`config.mk`:
```
export PLATFORM = asap7
export DESIGN_NAME = transpose_pp
export DESIGN_NICKNAME = d
export VERILOG_FILES = /design/src/rtl/transpose_pp.sv
export SDC_FILE = /design/constraint.sdc
export NUM_CORES = 2
export LEC_CHECK = 0
export ABC_AREA = 1
export BUFFER_PORTS_ARGS = -buffer_cell BUFx4_ASAP7_75t_R
export CAP_MARGIN = 20
export CORE_MARGIN = 2
export CORE_UTILIZATION = 64
export CORNER = WC
export CTS_CLUSTER_SIZE = 40
export DETAILED_ROUTE_END_ITERATION = 6
export GPL_TIMING_DRIVEN = 1
export HOLD_SLACK_MARGIN = 8.0
export PLACE_DENSITY_LB_ADDON = 0.08
export SLEW_MARGIN = 20
export SYNTH_ARGS = -nofsm -noshare
export SYNTH_HDL_FRONTEND = slang
export SYNTH_SLANG_ARGS = --single-unit
```
`constraint.sdc`:
```
# times in ps, capacitances in fF
create_clock -name clk -period 679 [get_ports clk]
set_clock_uncertainty 5 [all_clocks]
set_input_delay 101.85 -clock clk [delete_from_list [all_inputs] [get_ports clk]]
set_output_delay 101.85 -clock clk [all_outputs]
set_load 10 [all_outputs]
```
`src/rtl/transpose_pp.sv`:
```
// Ping-pong N x N bit-matrix transposer.
// Rows stream into one bank while the other bank streams out as columns.
// Only control state is reset; bank contents are never cleared.
module transpose_pp #(
  parameter int N = 32
) (
  input  logic         clk,
  input  logic         rst,
  input  logic [N-1:0] data_i,
  input  logic         valid_i,
  output logic         ready_o,
  output logic [N-1:0] data_o,
  output logic         valid_o,
  input  logic         ready_i,
  output logic         last_o
);

  localparam int            CW   = (N > 1) ? $clog2(N) : 1;
  localparam logic [CW-1:0] LAST = CW'(N - 1);

  logic [N-1:0]  mem_q [2][N];
  logic [N-1:0]  mem_d [2][N];
  logic          wr_sel_q, wr_sel_d;
  logic          rd_sel_q, rd_sel_d;
  logic [CW-1:0] wr_cnt_q, wr_cnt_d;
  logic [CW-1:0] rd_cnt_q, rd_cnt_d;
  logic [1:0]    full_q, full_d;

  logic wr_fire;
  logic rd_fire;

  // Handshake flags; both are forced low while reset is asserted.
  always_comb begin
    ready_o = !rst && !full_q[wr_sel_q];
    valid_o = !rst && full_q[rd_sel_q];
    wr_fire = valid_i && ready_o;
    rd_fire = valid_o && ready_i;
  end

  // Next-state for counters, bank selects and full flags. A write and a
  // read can never target the same bank in one cycle (write needs the
  // bank empty, read needs it full), so both full-flag updates may apply.
  always_comb begin
    wr_sel_d = wr_sel_q;
    rd_sel_d = rd_sel_q;
    wr_cnt_d = wr_cnt_q;
    rd_cnt_d = rd_cnt_q;
    full_d   = full_q;
    if (wr_fire) begin
      if (wr_cnt_q == LAST) begin
        wr_cnt_d         = '0;
        full_d[wr_sel_q] = 1'b1;
        wr_sel_d         = !wr_sel_q;
      end else begin
        wr_cnt_d = wr_cnt_q + 1'b1;
      end
    end
    if (rd_fire) begin
      if (rd_cnt_q == LAST) begin
        rd_cnt_d         = '0;
        full_d[rd_sel_q] = 1'b0;
        rd_sel_d         = !rd_sel_q;
      end else begin
        rd_cnt_d = rd_cnt_q + 1'b1;
      end
    end
  end

  // Control registers with synchronous reset.
  always_ff @(posedge clk) begin
    if (rst) begin
      wr_sel_q <= 1'b0;
      rd_sel_q <= 1'b0;
      wr_cnt_q <= '0;
      rd_cnt_q <= '0;
      full_q   <= '0;
    end else begin
      wr_sel_q <= wr_sel_d;
      rd_sel_q <= rd_sel_d;
      wr_cnt_q <= wr_cnt_d;
      rd_cnt_q <= rd_cnt_d;
      full_q   <= full_d;
    end
  end

  // Bank write: accepted row lands in row wr_cnt of the write bank.
  always_comb begin
    mem_d = mem_q;
    if (wr_fire) begin
      mem_d[wr_sel_q][wr_cnt_q] = data_i;
    end
  end

  // Bank storage, intentionally not reset.
  always_ff @(posedge clk) begin
    mem_q <= mem_d;
  end

  // Column read: bit k of the output is bit rd_cnt of row k.
  always_comb begin
    data_o = '0;
    if (valid_o) begin
      for (int k = 0; k < N; k++) begin
        data_o[k] = mem_q[rd_sel_q][k][rd_cnt_q];
      end
    end
    last_o = valid_o && (rd_cnt_q == LAST);
  end

endmodule

```
# ---- Word level (Yosys, flattened, before mapping)
# Cells that the tools add are included.
dict set report word_totals {
  elab_cells 191
  inputBits 36
  out_inout_bits 35
  reg_bits 2062
}
dict set report classes {
  addsub 2
  n_eq_ne 2
  bitwise_logic 6
  mux 87
  n_reduce_logical 15
  order_cmp 10
}
# op count
set op_table {}
lappend op_table {{1024-bit two-way mux} 4}
lappend op_table {{2048-bit bitwise mux} 1}
lappend op_table {{1024-bit demux with 1-bit select} 1}
lappend op_table {{1-bit binary-select mux with 5-bit select} 32}
lappend op_table {{32-bit demux with 5-bit select} 1}
lappend op_table {{32-bit two-way mux} 2}
lappend op_table {{1-bit two-way mux} 38}
lappend op_table {{5-bit by 1-bit adder with 5-bit output, second input constant} 2}
lappend op_table {{5-bit == test, second input constant} 2}
lappend op_table {{5-bit two-way mux} 2}
lappend op_table {{1-bit logical AND} 9}
lappend op_table {{2-bit two-way mux} 4}
lappend op_table {{6-bit >= comparator, second input constant} 1}
lappend op_table {{5-bit by 6-bit < comparator with 1-bit output, second input constant} 1}
lappend op_table {{6-bit by 1-bit < comparator with 1-bit output, second input constant} 1}
lappend op_table {{5-bit inverter with 6-bit output} 1}
lappend op_table {{2-bit >= comparator, second input constant} 2}
lappend op_table {{1-bit zero test} 4}
lappend op_table {{1-bit by 2-bit < comparator with 1-bit output, second input constant} 2}
lappend op_table {{1-bit inverter with 2-bit output} 2}
lappend op_table {{2-bit AND reduction} 2}
lappend op_table {{2-bit AND} 1}
lappend op_table {{1-bit demux with 1-bit select} 2}
lappend op_table {{1-bit >= comparator, second input constant} 2}
lappend op_table {{3 further kinds} 3}

# ---- Logic depth before layout (Yosys ltp)
dict set report depth {
  ltp_word 10
  mapped_depth 13
}

# ---- Least setup slack after synthesis
# Ideal clock, no wire load.
dict set report synth_timing {
  kind {register -> output}
  startpoint {register rd_cnt_q[0]}
  endpoint {output port data_o[4]}
  path_buffers 3
  path_slack_ps 62.0
  required_time_ps 572.2
  stages_incl_launch_ff 12
  arrival_time_ps 510.2
  cell_sequence {DFFHQNx1 INVx1 BUFx2 BUFx2 BUFx2 AOI21x1 OAI21x1 NAND2x1 NAND2x1 AOI21x1 NAND2x1 NOR2x1}
}
dict set report synth_via {
  elab_chain_cells 3
}
# item line
set synth_rtl {}
lappend synth_rtl {{start, declared} 26} ;# logic [CW-1:0] rd_cnt_q, rd_cnt_d;
lappend synth_rtl {{start signal, assigned} 81} ;# rd_cnt_q <= rd_cnt_d;
lappend synth_rtl {{1-bit binary-select mux with 5-bit select} 104} ;# data_o[k] = mem_q[rd_sel_q][k][rd_cnt_q];
lappend synth_rtl {{1-bit two-way mux (not written as such)} 104}
lappend synth_rtl {{32-bit two-way mux} 102} ;# if (valid_o) begin
lappend synth_rtl {{end, declared} 12} ;# output logic [N-1:0] data_o,
# No other way between the ends. The select of a mux whose other input is x is not followed.

# ---- Worst setup path in the final report
dict set report layout_timing {
  startpoint {register rd_sel_q}
  endpoint {output port data_o[24]}
}
dict set report layout_via {
  elab_chain_cells 7
}
# item line
set layout_rtl {}
lappend layout_rtl {{start, declared} 24} ;# logic rd_sel_q, rd_sel_d;
lappend layout_rtl {{start signal, assigned} 79} ;# rd_sel_q <= rd_sel_d;
lappend layout_rtl {{1-bit inverter with 2-bit output (not written as such)} 104}
lappend layout_rtl {{1024-bit two-way mux (3 in series)} n/a}
lappend layout_rtl {{1-bit binary-select mux with 5-bit select} 104}
lappend layout_rtl {{1-bit two-way mux (not written as such)} 104}
lappend layout_rtl {{32-bit two-way mux (*)} 102}
# Mark *: on every way between the ends. The rest lies on a longest branch, timed or not. The select of a mux whose other input is x is not followed.

==> results.md <==
- Io pins: between 70 and 80
- PnR worst setup slack: -137 ps
- Pre-CTS setup slack: -16.6 ps
- Non-filler cells, final: 13400
- DRC viols: 0
- CP max-delay cell: DFFHQNx3
- Register Area: 601 um^2
- CP Capture Type: output pin
- CTS sink cnt: 2062
- RSZ-0062 raised after global routing: true
- Dpl cells: around 13000
- Vias in the first global route: ~94000
- WP data arrival: 709 ps
- Area leader, netlist: DFFHQNx1
- Share of layout cells above drive strength 1: ~17%
- Main synth FF type: DFFHQNx1
- Synth Cell Area: roughly 1600 um^2
- Outcome: complete, but fails checks
- Final Max Slew Viols: 0
- Finish-stage setup viols: 32
- Cell with the most instances after synthesis: OAI21x1
- Antenna-violating nets left: 0
- Syn_nets: 13000
- Critical path's largest stage delay: 119 ps
- Crit Path Category: reg -> out
- Crit Path Max Fanout: 17
- Nets: 12800
- Root Buffer: BUFx16f
- Setup TNS: -3826 ps
- Pin count of the biggest net entering global routing: 64
- Htree depth: 3
- Finished layout cell area: around 1700 um^2
- Leakage: 26600 nW
- Total CTS buffers: 115
- Grt ovf: 0
- Drt wl/cell: 2.76 um
- Gpl congestion: 0.584
- Routed via count: 106000
- Main area contributors after synthesis: DFFHQNx1, OAI21x1, NAND2x1
- Fmax: ~1200 MHz
- Fillers: 12900
- Clock Pin Slew Worst Setup and Hold Paths: 22 ps
- Die Span X: about 54 um
- Startpoint Class: flop
- FF+latch count, synth: 2062
- Buf+Inv Stages, Crit Path: 4
- Tightest Pin Transition: about 250 ps
- Sequential area share after synthesis: between 30% and 40%
- Final wirelength: 37100 um
- Failing checks: negative setup slack
- Final hold vios: 0
- Detailed Place HPWL: between 20000 and 25000 um
- Top post-synthesis cells by count: OAI21x1, NAND2x1, DFFHQNx1
- Syn-to-layout area delta: 5.97%
- DRT iter0 DRCs: 1589
- Mean Syn Cell Area: 0.125 um^2
- Critical Path Most Common Cell: NAND2x1
- Max-cap violations: 0
- Drt first pass iters: 4
- Worst VDD drop: 0.00409 V
- Synth Instances: 12900
- Area of the multi-input gates: 833 um^2
- Dpl cell area: ~1600 um^2
- CTS tree: done
- Unique masters post-synth: 26
- Number of synthesis warnings: 1
- Vias per Instance: roughly 8
- Worst path cell trace: BUFx6f > BUFx16f > BUFx6f > NAND2x1 > NAND2x1 > OAI21x1 > NOR2x1 > NAND2x1 > NAND2x1 > AOI21x1 > NAND2x1 > NOR2x2 > BUFx6f
- Final min period: 816 ps
- Die area: 2950 um^2
- # diodes: 0
- Core Area: 2510 um^2
- Async set-reset flop share out of synthesis: 0%
- IO Port Bufs: 70
- Reg2reg path depth: 8
- Total GRT Usage: 14.6%
- Hold path depth: 3
- Share of the synthesized area in the top cell type: 37.2%
- Die height: 54.3 um
- Starting Density: 64.5%
- PD cells: roughly 3400 nW/um^2
- Min Hold Slack: around 29 ps
- First-pass GRT wire length: around 55000 um
- Worst-Skew Late Latency: 149 ps
- Max-slew headroom: 20.4%
- Hold Path Class: in -> reg
- # rows: 185
- Final period utilization: 120%
- Clk buf depth: 3
- WP depth: 13
- Critical path's top delay family: buffers and inverters
- Worst EP required: around 570 ps
-- sequential cells by signal, summed over array words and instances, names as in the netlist --
register,cells
full_q,2
mem_q,2048
rd_cnt_q,5
rd_sel_q,1
wr_cnt_q,5
wr_sel_q,1
-- metrics by stage --
stage	util, %	power [W]
4_1_cts	67.9	0.00589
5_1_grt	68.4	0.00599
3_5_place_dp	64.3	0.00331
3_3_place_gp	64.2	0.00331
2_1_floorplan	-	0.00325
6_report	68.4	0.00589
-- cell type report --
class                      instances  area share, %
clock inverter                    30          0.150
timing repair buffer             842           6.56
sequential                      2062           35.1
multi-input combinational       7880           48.6
tap                              557          0.948
timing repair inverter             1        0.00851
clock buffer                     183           3.70
inverter                        1885           4.93
-- routing by layer --
metal  vias to the layer above  track usage (%)  routed length [um]
M1                       40000                -                   -
M2                       60000             35.4               13300
M3                        5922             31.4               18900
M4                         447             2.03                4230
M5                          11             1.72                 684
M6                           4           0.0456                  20
M7                           -           0.0502                  14
-- worst min-delay path: stages --
cell	delay, ps
BUFx4	36
INVx4	35
OAI21x1	24
-- layout by cell type, fill, tap and decap left out, drive strengths merged --
cell type / Yosys / final
AO21: 138 / 138
NOR3: 2 / 2
OAI21: 2534 / 2534
OR4: 1 / 1
INV: 1885 / 1916
BUF: 1099 / 1025
AND2: 445 / 445
NAND2: 2495 / 2495
AOI221: 1 / 1
AOI21: 647 / 647
OR3: 170 / 170
OA211: 1 / 1
AOI211: 277 / 277
NAND3: 3 / 3
OA21: 290 / 290
NOR2: 871 / 871
DFFHQN: 2062 / 2062
AND3: 5 / 5
-- repair_timing --
action | in CTS | in global routing
hold buffers | 18 | 0
cloned | 22 | 25
gates resized for setup | 448 | 154
setup endpoints to repair | 33 | 34
endpoints found under the hold margin | 99 | 0
setup buffers | 30 | 25
pin swaps | 34 | 100
-- power breakdown --
| group | leakage (nW) | internal (W) | total (W) | switching (W) |
|---|---|---|---|---|
| clock network | 1440 | 0.00165 | 0.00267 | 0.00102 |
| logic | 19800 | 0.0000874 | 0.000301 | 0.000193 |
| registers | 5390 | 0.00290 | 0.00292 | 0.0000180 |
| total | 26600 | 0.00463 | 0.00589 | 0.00123 |
-- path summary, 6_finish.rpt --
check	startpoint	to	slack, ps
setup / recovery	rd_sel_q	data_o[24]	-137
hold / removal	data_i[20]	mem_q[244]	29
setup reg to reg	wr_sel_q	mem_q[1579]	46
hold reg to reg	mem_q[1817]	mem_q[1817]	71
-- kinds of logic (layout without fill, tap and decap cells) --
kind of cell	after synthesis	after routing	share of synthesized area, %
AO/OA/AOI/OAI	3888	3888	28.5
buffers and inverters	2984	2941	11.5
flip-flops	2062	2062	37.2
AND/OR/NAND/NOR	3992	3992	22.8
Note: power is estimated with default switching activity, not from simulation.
